[config.mk]
export PLATFORM = asap7
export DESIGN_NAME = sprite_rom_arbiter
export DESIGN_NICKNAME = d
export VERILOG_FILES = /design/src/rtl/sprite_rom_arbiter.sv
export SDC_FILE = /design/constraint.sdc
export NUM_CORES = 1
export LEC_CHECK = 0
export ABC_CLOCK_PERIOD_IN_PS = 715
export BUFFER_PORTS_ARGS = -buffer_cell BUFx2_ASAP7_75t_R
export CAP_MARGIN = 20
export CELL_PAD_IN_SITES_DETAIL_PLACEMENT = 1
export CELL_PAD_IN_SITES_GLOBAL_PLACEMENT = 1
export CORE_ASPECT_RATIO = 1.2
export CORE_MARGIN = 1
export CORE_UTILIZATION = 40
export CORNER = TC
export DETAILED_ROUTE_END_ITERATION = 8
export GPL_ROUTABILITY_DRIVEN = 0
export GPL_TIMING_DRIVEN = 0
export MAX_ROUTING_LAYER = M5
export PLACE_DENSITY_LB_ADDON = 0.08
export SYNTH_ARGS = -nofsm -noshare
export SYNTH_HDL_FRONTEND = slang
export SYNTH_SLANG_ARGS = --single-unit
[constraint.sdc]
# times in ps, capacitances in fF
create_clock -name Clk -period 715 [get_ports Clk]
set_clock_uncertainty 5 [all_clocks]
set_input_delay 71.5 -clock Clk [delete_from_list [all_inputs] [get_ports Clk]]
set_output_delay 71.5 -clock Clk [all_outputs]
set_load 3 [all_outputs]
[src/rtl/sprite_rom_arbiter.sv]
// Round-robin arbiter sharing one synchronous sprite ROM read port among NUM_REQ
// pixel-fetch requesters; returns tagged data to the originator after a fixed latency.
module sprite_rom_arbiter #(
    parameter int unsigned NUM_REQ = 4,
    parameter int unsigned ADDR_W  = 19,
    parameter int unsigned DATA_W  = 4,
    parameter int unsigned ROM_LAT = 1
) (
    input  logic                      Clk,
    input  logic                      Reset,
    input  logic [NUM_REQ-1:0]        req,
    input  logic [NUM_REQ*ADDR_W-1:0] req_addr,
    input  logic                      frame_sync,
    output logic [NUM_REQ-1:0]        gnt,
    output logic [ADDR_W-1:0]         rom_addr,
    input  logic [DATA_W-1:0]         rom_data,
    output logic [NUM_REQ-1:0]        rd_valid,
    output logic [DATA_W-1:0]         rd_data,
    output logic                      busy
);

    localparam int unsigned PTR_W = (NUM_REQ > 1) ? $clog2(NUM_REQ) : 1;
    localparam int unsigned DEPTH = ROM_LAT + 1;
    localparam logic [PTR_W:0]   NUM_REQ_W = (PTR_W+1)'(NUM_REQ);
    localparam logic [PTR_W-1:0] LAST_ID   = PTR_W'(NUM_REQ - 1);

    logic [PTR_W-1:0] rr_ptr;
    logic [PTR_W-1:0] ptr_nxt;
    logic [PTR_W:0]   scan_idx;
    logic [PTR_W-1:0] win_id;
    logic             win_vld;
    logic [DEPTH-1:0] tag_vld;
    logic [PTR_W-1:0] tag_id [DEPTH];

    // First requester at or after rr_ptr (wrapping) wins; suppressed while in reset
    always_comb begin
        gnt      = '0;
        win_vld  = 1'b0;
        win_id   = '0;
        scan_idx = '0;
        for (int unsigned i = 0; i < NUM_REQ; i++) begin
            scan_idx = {1'b0, rr_ptr} + (PTR_W+1)'(i);
            if (scan_idx >= NUM_REQ_W) begin
                scan_idx = scan_idx - NUM_REQ_W;
            end
            if (!win_vld && req[scan_idx[PTR_W-1:0]]) begin
                win_vld = 1'b1;
                win_id  = scan_idx[PTR_W-1:0];
            end
        end
        if (win_vld && !Reset) begin
            gnt[win_id] = 1'b1;
        end
    end

    assign ptr_nxt = (win_id == LAST_ID) ? '0 : win_id + 1'b1;
    assign busy    = |tag_vld;

    // ROM address register, tag pipeline that tracks the ROM latency, and return stage
    always_ff @(posedge Clk or posedge Reset) begin
        if (Reset) begin
            rr_ptr   <= '0;
            rom_addr <= '0;
            tag_vld  <= '0;
            for (int unsigned i = 0; i < DEPTH; i++) begin
                tag_id[i] <= '0;
            end
            rd_valid <= '0;
            rd_data  <= '0;
        end else begin
            if (win_vld) begin
                rom_addr <= req_addr[win_id*ADDR_W +: ADDR_W];
            end
            tag_vld[0] <= win_vld;
            tag_id[0]  <= win_id;
            for (int unsigned i = 1; i < DEPTH; i++) begin
                tag_vld[i] <= tag_vld[i-1];
                tag_id[i]  <= tag_id[i-1];
            end

            // Vertical sync restarts the rotation even if a grant happens this edge
            if (frame_sync) begin
                rr_ptr <= '0;
            end else if (win_vld) begin
                rr_ptr <= ptr_nxt;
            end

            if (tag_vld[DEPTH-1]) begin
                rd_valid <= NUM_REQ'(1) << tag_id[DEPTH-1];
                rd_data  <= rom_data;
            end else begin
                rd_valid <= '0;
            end
        end
    end

endmodule
==> impl_metrics.py, run 1 <==
metrics = {
    "worst_setup_path": {
        "cp.arrival_ps": 322,
        "r2r_setup_slack_ps": 422,
        "worst_r2r_path_depth": 7,
        "cp-start-kind": "flop",
        "crit_path_end_kind": "output port",
        "critPathRequiredTime_ps": 639,
        "critical_path.max_fanout": 10,
        "worstSetupPathType": "flop to output port",
        "reg2reg_to": "rom_addr[11]",
        "timing.rr.start": "rr_ptr[0]",
    },
    "final_layout": {
        "final_util_pct": 56.5,
        "seq_area_um2": 13.3,
        "drive_above_1_share_pct": 61.4,
        "fill_cells": 697,
        "diodes": 0,
        "finalNonFillerCells": 476,
        "fin_nets": 488,
        "area_growth_pct": 38.8,
        "multi_input_area_um2": 16.9,
    },
    "cts": {
        "cts_sinks": 35,
        "cts_root_buf": "BUFx2",
        "ctsHoldBuffers": 0,
        "cts_buffers": 5,
        "clk_pin_slew_worst_paths_ps": 40,
        "cts_resized": 0,
        "cts_buffer_depth": 2,
        "clock_latency_ps": 56,
        "cts_tree": "built",
        "cts_setup_buffers": 0,
        "cts_max_level": 2,
    },
    "detailed_routing": {
        "wl_mm": 1.01,
        "first_iter_violations": 79,
        "drc_errors": 0,
        "routedWlPerCell_um": 2.12,
        "postRouteAntennaNets": 0,
        "first_pass_iters": 4,
        "viasPerCell": 6.60,
        "dr_total_vias": 3143,
    },
    "logic_synthesis": {
        "yosysWarningCount": 1,
        "synth_cell_type_count": 27,
        "synth_seq_cells": 35,
        "seq_area_frac_synth_pct": 39.0,
        "netlist_area_um2": 34.0,
        "syn_inst": 242,
        "avgSynthCellArea_um2": 0.141,
    },
    "sta": {
        "holdWs_ps": 14.1,
        "finalCriticalPeriod_ps": 399,
        "hold_violations": 0,
        "setup_viol": 0,
        "worst-slew-pin-transition_ps": 120,
        "fmax_mhz": 2510,
        "tns_ps": 0,
        "rsz0062_at_grt": "false",
        "timing.final.max_slew_violations": 0,
        "min_period_over_period_pct": 55.8,
        "slew_headroom_pct": 62.4,
    },
    "floorplan": {
        "rows": 37,
        "io_pins": 119,
        "dieHeight_um": 12.1,
        "die_area_um2": 126,
        "initial_core_util_pct": 40.7,
        "die_x_um": 10.4,
        "core_area_um2": 83.6,
    },
    "global_route": {
        "grt_overflow": 0,
        "grt_max_degree": 37,
        "grt_pass1_wl_mm": 1.54,
        "grt_usage_pct": 12.7,
        "grt_pass1_vias": 3195,
    },
    "placed_design": {
        "dp_cells": 466,
        "io_buffers": 116,
        "dp.final_hpwl_um": 781,
    },
    "pwr": {
        "leakagePower_nw": 33.5,
        "peakVddDrop_mv": 0.779,
        "p_per_area_nw_per_um2": 3810,
    },
    "hold_path": {
        "hp-class": "input pin to flop",
        "worst_hold_startpoint": "frame_sync",
        "hold_path_end": "rr_ptr[1]",
        "hold_depth": 2,
    },
    "run_status": {
        "status": "finished clean",
    },
    "job": {
        "max-cap-violations": 0,
    },
}
-- layer usage --
layer	wire length, µm	global-route usage (%)	vias up
M6	0	-	0
M3	486	20.2	230
M4	92	2.55	85
M2	340	19.3	1650
M5	90	5.49	0
M1	-	-	1178
M7	0	-	-
-- cells in the final DEF (no fill, tap or decap) --
master,count
BUFx2,134
BUFx4f,1
AO221x1,19
BUFx6f,5
AO21x1,8
OA211x2,42
BUFx3,3
INVx1,40
AND3x1,4
TIEHIx1,35
NOR2x1,2
BUFx10,2
OR2x2,3
AOI221x1,1
OA22x2,20
NAND2x1,2
NAND2x2,2
AND2x2,10
DFFASRHQNx1,35
OA21x2,20
AO221x2,1
OAI21x1,4
OR3x1,1
AO32x1,2
INVx5,1
INVx2,1
AO22x1,1
AOI211x1,1
INVx3,2
-- sequential cells by signal (all words and copies together), names as in the netlist --
| name | cells |
|---|---|
| rd_valid | 4 |
| tag_vld | 2 |
| tag_id | 4 |
| rom_addr | 19 |
| rd_data | 4 |
| rr_ptr | 2 |
-- cell usage after synthesis --
| master | n | area (µm²) |
|---|---|---|
| NOR2x1 | 2 | 0.175 |
| OA21x2 | 20 | 2.04 |
| AOI221x1 | 1 | 0.204 |
| AND2x2 | 10 | 0.875 |
| AO221x2 | 1 | 0.160 |
| OA211x2 | 42 | 4.90 |
| BUFx4f | 1 | 0.117 |
| OR2x2 | 3 | 0.262 |
| INVx1 | 40 | 1.75 |
| AOI211x1 | 1 | 0.175 |
| AO32x1 | 2 | 0.233 |
| NAND2x1 | 2 | 0.175 |
| BUFx6f | 4 | 0.583 |
| AND3x1 | 4 | 0.350 |
| TIEHIx1 | 1 | 0.0437 |
| BUFx2 | 13 | 0.948 |
| BUFx3 | 3 | 0.262 |
| DFFASRHQNx1 | 35 | 13.3 |
| OAI21x1 | 4 | 0.467 |
| OA22x2 | 20 | 2.92 |
| NAND2x2 | 2 | 0.292 |
| AO22x1 | 1 | 0.131 |
| OR3x1 | 1 | 0.0875 |
| INVx3 | 1 | 0.0729 |
| AO221x1 | 19 | 2.77 |
| AO21x1 | 8 | 0.700 |
| INVx2 | 1 | 0.0583 |
-- stage by stage --
step	power (mW)	cell area [µm²]	worst slack, ps
final	0.180	47.2	316
after global routing	0.186	47.2	301
after CTS	0.180	46.9	313
after detailed placement	0.144	46.1	313
after global placement	0.143	46.1	315
after floorplan	0.120	35.5	387
-- logic make-up after synthesis --
logic type	after synthesis	synth area share [%]
buffers and inverters	63	11.1
other	1	0.129
AOI/OAI and AO/OA	119	43.2
DFF	35	39.0
and+or+nand+nor	24	6.52
-- power breakdown --
part	internal [mW]	switching (mW)	leakage, nW
clock	0.0144	0.0226	0.853
sequential	0.0587	0.00321	6.10
combinational	0.0413	0.0395	26.6
-- critical path, cell delays in order, from the launching register on --
cell         delay, ps
DFFASRHQNx1         67
BUFx6f              27
INVx3               17
AO21x1              23
AOI221x1            59
AND2x2              47
BUFx2               24
-- layout make-up --
| type | count | area share (%) |
|---|---|---|
| tap | 74 | 4.57 |
| clock buffer | 6 | 1.20 |
| tie | 35 | 3.24 |
| clock inverter | 2 | 0.371 |
| timing repair buffer | 118 | 18.7 |
| buffer | 21 | 4.05 |
| sequential | 35 | 28.1 |
| multi-input combinational | 143 | 35.8 |
| inverter | 42 | 3.98 |
-- worst max path at each step --
stage                     startpoint  endpoint  slack (ps)  cells past startpoint
after floorplan                Reset    gnt[0]         387                      3
after global placement         Reset    gnt[1]         315                      5
after detailed placement       Reset    gnt[1]         313                      5
after CTS                      Reset    gnt[1]         313                      5
after global routing       rr_ptr[1]    gnt[1]         301                      6
final                      rr_ptr[1]    gnt[1]         316                      6
No activity file was read; power rests on OpenSTA's default activity.
==> run 2: changes to the inputs <==
--- a/config.mk
+++ b/config.mk
@@ -5,7 +5,8 @@
 export SDC_FILE = /design/constraint.sdc
 export NUM_CORES = 1
 export LEC_CHECK = 0
-export ABC_CLOCK_PERIOD_IN_PS = 715
+export ABC_AREA = 1
+export ABC_CLOCK_PERIOD_IN_PS = 390
 export BUFFER_PORTS_ARGS = -buffer_cell BUFx2_ASAP7_75t_R
 export CAP_MARGIN = 20
 export CELL_PAD_IN_SITES_DETAIL_PLACEMENT = 1
==> constraint.sdc (replaced) <==
# times in ps, capacitances in fF
create_clock -name Clk -period 390 [get_ports Clk]
set_clock_uncertainty 5 [all_clocks]
set_input_delay 39 -clock Clk [delete_from_list [all_inputs] [get_ports Clk]]
set_output_delay 39 -clock Clk [all_outputs]
set_load 3 [all_outputs]
==> run 2 against run 1 <==
Compared with the run above: the flow now finishes with violations (setup timing); register-to-register slack got worse by 420 ps; worst hold slack got worse by 14 ps; clock-buffer cell count rose by 1; combinational power rose to 13 times the previous value; largest cell class unchanged; largest power group unchanged.
==> impl_metrics.py, run 2 <==
metrics = {
    "global_route": {
        "grt_usage_pct": 12.2,
        "grt_overflow": 0,
        "grt_pass1_vias": 3977,
        "grt_pass1_wl_mm": 1.88,
        "grt_max_degree": 16,
    },
    "floorplan": {
        "die_area_um2": 157,
        "rows": 42,
        "die_x_um": 11.6,
        "dieHeight_um": 13.5,
        "io_pins": 119,
        "initial_core_util_pct": 41.0,
        "core_area_um2": 108,
    },
    "detailed_routing": {
        "wirelength_m2_um": 420,
        "wl_mm": 1.19,
        "dr_wl_m4_um": 56,
        "viasPerCell": 6.10,
        "drc_errors": 0,
        "first_pass_iters": 3,
        "first_iter_violations": 31,
        "dr_total_vias": 3850,
        "routedWlPerCell_um": 1.89,
        "m3_length_um": 628,
        "postRouteAntennaNets": 0,
    },
    "final_layout": {
        "fill_cells": 901,
        "multi_input_area_um2": 27.2,
        "drive_above_1_share_pct": 37.3,
        "largest_register_ff_count": 19,
        "seq_area_um2": 13.3,
        "diodes": 0,
        "mostFrequentLayoutCell": "BUFx2",
        "area_growth_pct": 39.0,
        "top_register": "rom_addr",
        "layout_common_cells": "BUFx2, OAI21x1, AOI21x1, INVx1, NOR2x1",
        "fin_nets": 633,
    },
    "worst_setup_path": {
        "worstSetupPathType": "flop to output port",
        "setup.worst_path.end": "gnt[3]",
        "critPathMaxStageDelay_ps": 63,
        "worst_r2r_path_depth": 15,
        "cp_slowest_cell": "DFFASRHQNx1",
        "r2r_setup_slack_ps": 6,
        "critPathRequiredTime_ps": 346,
        "critical_path.max_fanout": 8,
        "startpoint": "rr_ptr[0]",
        "crit_path_end_kind": "output port",
        "cp-start-kind": "flop",
        "cp.arrival_ps": 374,
        "reg2reg_to": "rom_addr[5]",
        "crit_chain": "BUFx6f > BUFx12f > NAND2x2 > NAND2x2 > NAND2x1 > NAND2x1 > NOR2x1 > NOR2x2 > NOR2x2 > BUFx6f > AND2x4 > AND3x1 > BUFx3",
        "timing.rr.start": "rr_ptr[0]",
    },
    "sta": {
        "setup_viol": 4,
        "fmax_mhz": 2390,
        "rsz0062_at_grt": "true",
        "worst_slack_ps": -28.1,
        "worst-slew-pin-transition_ps": 102,
        "min_period_over_period_pct": 107,
        "slew_headroom_pct": 68.2,
        "tns_ps": -91.3,
        "hold_violations": 0,
        "timing.final.max_slew_violations": 0,
        "finalCriticalPeriod_ps": 418,
    },
    "logic_synthesis": {
        "async_reset_ff_share_pct": 100,
        "synth_cell_type_count": 25,
        "synth_seq_cells": 35,
        "yosysMostFrequentCell": "OAI21x1",
        "syn_inst": 356,
        "yosysTopAreaCell": "DFFASRHQNx1",
        "synth_common_cells": "OAI21x1, AOI21x1, INVx1",
        "yosysWarningCount": 1,
        "synth_top_area_share_pct": 29.9,
        "netlist_area_um2": 44.4,
        "synthFlopType": "DFFASRHQNx1",
        "avgSynthCellArea_um2": 0.125,
        "seq_area_frac_synth_pct": 29.9,
        "synth.area.top_cells": "DFFASRHQNx1, OAI21x1, AOI21x1",
    },
    "pwr": {
        "peakVddDrop_mv": 8.74,
        "finalPower_mw": 1.30,
        "p_per_area_nw_per_um2": 21000,
        "leakagePower_nw": 45.1,
    },
    "job": {
        "max-cap-violations": 0,
    },
    "cts": {
        "cts_sinks": 35,
        "cts_buffer_depth": 2,
        "cts_buffers": 5,
        "cts_max_level": 2,
        "clk_pin_slew_worst_paths_ps": 23,
        "clock_latency_ps": 55,
        "cts_tree": "built",
        "cts_root_buf": "BUFx4",
    },
    "run_status": {
        "status": "finished with violations",
        "violations": "setup timing",
    },
    "hold_path": {
        "hp-class": "input pin to flop",
    },
    "placed_design": {
        "dp.final_hpwl_um": 955,
        "io_buffers": 118,
    },
}
## run 2: cell types whose count changed after synthesis, sizes merged, moves of 14 or more
| cell | delta |
|---|---|
| AOI21 | +62 |
| NOR2 | +43 |
| AND3 | +25 |
| OA22 | -20 |
| AO221 | -20 |
| OAI21 | +63 |
| OA211 | -42 |
| NAND2 | +14 |
| OA21 | -20 |
## run 2: logic make-up after synthesis
| logic type | count (synthesis) | share of synthesized area [%] |
|---|---|---|
| flip-flops | 35 | 29.9 |
| buffers and inverters | 74 | 10.4 |
| AND/OR/NAND/NOR | 108 | 23.5 |
| XOR/XNOR | 2 | 0.722 |
| AO/OA/AOI/OAI | 136 | 35.4 |
| other | 1 | 0.0985 |
## run 2: routing by layer
metal / global-route usage, % / vias up / part of all wire [%]
M5: 4.26 / 0 / 7.3
M3: 20.9 / 162 / 53
M6: - / 0 / 0
M1: - / 1515 / -
M7: - / - / 0
M4: 2.22 / 82 / 4.7
M2: 18.0 / 2091 / 35
## run 2: where the power goes
group          internal [mW]  switching [mW]
logic                  0.413           0.600
clock network         0.0434          0.0375
registers              0.176          0.0264
total                  0.633           0.664
## run 2: worst min path at each step
stage / from / end / slack, ps / depth (start not counted)
6_report: req_addr[25] / rom_addr[6] / 0.5 / 3
5_1_grt: req_addr[25] / rom_addr[6] / 0.2 / 3
4_1_cts: req_addr[25] / rom_addr[6] / 1 / 3
3_5_place_dp: tag_id[2] / tag_id[0] / 42 / 1
3_3_place_gp: tag_id[3] / tag_id[1] / 42 / 1
2_1_floorplan: rom_data[2] / rd_data[2] / 41 / 1
## run 2: what timing repair did
action	4_1_cts	5_1_grt
setup buffers	15	5
pin swaps	17	9
gates resized for setup	19	10
setup endpoints to repair	4	5
hold buffers	9	0
endpoints found under the hold margin	19	0
## run 2: critical path: cells and delay by family (launching register included)
kind | cells | cell delay [ps]
AND/OR/NAND/NOR | 9 | 155
buffers and inverters | 4 | 93
flip-flops | 1 | 63
## run 2: layout make-up
class,instances,share of cell area [%]
multi-input combinational,246,44.0
sequential,35,21.5
timing repair buffer,149,18.6
buffer,25,4.20
tap,84,3.97
inverter,49,3.71
tie,35,2.48
clock buffer,7,1.44
clock inverter,1,0.118
## run 2: stage by stage
stage | instances | setup slack (ps) | hold slack, ps | instance area, µm² | utilization, %
after floorplan | 390 | 32.8 | 41.1 | 45.9 | -
after global placement | 592 | -4.77 | 42.3 | 56.9 | 52.5
after detailed placement | 594 | -4.72 | 42.3 | 57.3 | 52.9
after CTS | 626 | -27.3 | 1.02 | 61.1 | 56.3
after global routing | 631 | -40.2 | 0.174 | 61.7 | 57.0
final | 631 | -28.1 | 0.489 | 61.7 | 57.0
==> run 3: changes to the inputs <==
--- a/config.mk
+++ b/config.mk
@@ -18,7 +18,6 @@
 export DETAILED_ROUTE_END_ITERATION = 8
 export GPL_ROUTABILITY_DRIVEN = 0
 export GPL_TIMING_DRIVEN = 0
-export MAX_ROUTING_LAYER = M5
 export PLACE_DENSITY_LB_ADDON = 0.08
 export SYNTH_ARGS = -nofsm -noshare
 export SYNTH_HDL_FRONTEND = slang
==> run 3 against run 2 <==
Compared with the run above: the run still ends with setup timing unresolved; via count shrank 0.13%; critical path depth did not move; combinational power barely moved; non-clock buffer count unchanged; sequential power about the same; register-to-register slack barely moved; clock-buffer cell count stayed put; maximum frequency hardly changed; routed wire length increased by 0.25%; final cell count stayed put; first-iteration DRC count fell by 19%; critical path type unchanged.
==> impl_metrics.py, run 3 (synthesis results as in run 2) <==
metrics = {
    "detailed_routing": {
        "routedWlPerCell_um": 1.89,
        "dr_total_vias": 3845,
        "first_iter_violations": 25,
        "first_pass_iters": 3,
        "postRouteAntennaNets": 0,
        "drc_errors": 0,
        "wl_mm": 1.20,
        "viasPerCell": 6.09,
    },
    "job": {
        "max-cap-violations": 0,
    },
    "final_layout": {
        "largest_register_ff_count": 19,
        "area_growth_pct": 39.0,
        "drive_above_1_share_pct": 37.3,
        "mostFrequentLayoutCell": "BUFx2",
        "diodes": 0,
        "fin_nets": 633,
        "final_cell_area_um2": 61.7,
        "top_register": "rom_addr",
        "layout_common_cells": "BUFx2, OAI21x1, AOI21x1, INVx1, NOR2x1",
        "final_util_pct": 57.0,
    },
    "floorplan": {
        "core_area_um2": 108,
        "initial_core_util_pct": 41.0,
        "die_area_um2": 157,
        "dieHeight_um": 13.5,
        "die_x_um": 11.6,
        "io_pins": 119,
        "rows": 42,
    },
    "cts": {
        "cts_buffers": 5,
        "cts_tree": "built",
        "clk_pin_slew_worst_paths_ps": 23,
        "cts_root_buf": "BUFx4",
        "cts_sinks": 35,
        "clock_latency_ps": 55,
        "cts_max_level": 2,
        "cts_buffer_depth": 2,
    },
    "worst_setup_path": {
        "crit_path_end_kind": "output port",
        "crit_chain": "BUFx6f > BUFx12f > NAND2x2 > NAND2x2 > NAND2x1 > NAND2x1 > NOR2x1 > NOR2x2 > NOR2x2 > BUFx6f > AND2x4 > AND3x1 > BUFx3",
        "cp_slowest_cell": "DFFASRHQNx1",
        "worstSetupPathType": "flop to output port",
        "cp-start-kind": "flop",
        "cp.arrival_ps": 374,
        "critPathMaxStageDelay_ps": 63,
        "critical_path.max_fanout": 8,
        "worst_r2r_path_depth": 15,
        "critPathRequiredTime_ps": 346,
    },
    "sta": {
        "setup_viol": 4,
        "worst-slew-pin-transition_ps": 102,
        "holdWs_ps": 0.662,
        "slew_headroom_pct": 68.1,
        "hold_violations": 0,
        "timing.final.max_slew_violations": 0,
        "rsz0062_at_grt": "true",
        "min_period_over_period_pct": 107,
        "fmax_mhz": 2390,
        "worst_slack_ps": -27.9,
        "finalCriticalPeriod_ps": 418,
    },
    "placed_design": {
        "dp.final_hpwl_um": 955,
        "placed_cell_area_um2": 57.3,
        "io_buffers": 118,
        "dp_slack_ps": -4.61,
    },
    "run_status": {
        "violations": "setup timing",
        "status": "finished with violations",
    },
    "pwr": {
        "peakVddDrop_mv": 8.73,
        "leakagePower_nw": 45.1,
        "p_per_area_nw_per_um2": 21000,
    },
    "global_route": {
        "grt_max_degree": 16,
        "grt_pass1_vias": 3992,
        "grt_overflow": 0,
        "grt_usage_pct": 9.37,
        "grt_pass1_wl_mm": 1.88,
    },
    "hold_path": {
        "hp-class": "input pin to flop",
        "hold_depth": 3,
    },
}
run 3: cell counts in the layout (fill, tap and decap cells not counted):
No cell type changed its count.
run 3: final cells by class:
class	instances	area, µm²
Clock inverter	1	0.0729
Buffer	25	2.60
Sequential cell	35	13.3
Clock buffer	7	0.889
Multi-Input combinational cell	246	27.2
Timing Repair Buffer	149	11.5
Tap cell	84	2.45
Fill cell	901	46.7
Inverter	49	2.29
Tie cell	35	1.53
run 3: metal layers:
layer | part of all wire (%) | GRT usage (%) | wire length (µm)
M4 | 6.0 | 2.57 | 72
M3 | 53 | 21.0 | 631
M2 | 34 | 17.6 | 407
M6 | 0 | 0 | 0
M7 | 0 | 0 | 0
M5 | 7.0 | 4.24 | 84
run 3: stage by stage:
step                TNS (ps)  std cells  total power, mW
finish                 -91.5        631             1.30
global route            -166        631             1.35
CTS                    -92.1        626             1.27
detailed placement     -8.34        594             1.11
global placement       -8.03        592             1.10
floorplan                  0        390            0.958
run 3: worst max-delay path: cells and delay by family, from the launching register on:
family	cells	cell delay [ps]
buffers and inverters	4	93
flip-flops	1	63
AND/OR/NAND/NOR	9	155
run 3: report_power, final:
group | switching, mW | total [mW] | internal [mW]
clock network | 0.0374 | 0.0809 | 0.0434
logic | 0.600 | 1.01 | 0.413
registers | 0.0263 | 0.202 | 0.176
total | 0.664 | 1.30 | 0.633
run 3: final timing paths:
check | from | end | slack, ps
max | rr_ptr[0] | gnt[3] | -28
max reg2reg | rr_ptr[0] | rom_addr[5] | 7
min | req_addr[25] | rom_addr[6] | 0.7
max in group asynchronous | Reset | rr_ptr[1] | 262
min in group asynchronous | Reset | rd_data[0] | 15
min reg2reg | tag_id[2] | tag_id[0] | 40
run 3: timing repair:
item | 4_1_cts | 5_1_grt
gates cloned | 0 | 0
resized for setup | 19 | 10
endpoints found under the setup margin | 4 | 5
setup buffers | 15 | 5
pin swaps | 17 | 9
hold buffers | 9 | 0
endpoints found under the hold margin | 19 | 0
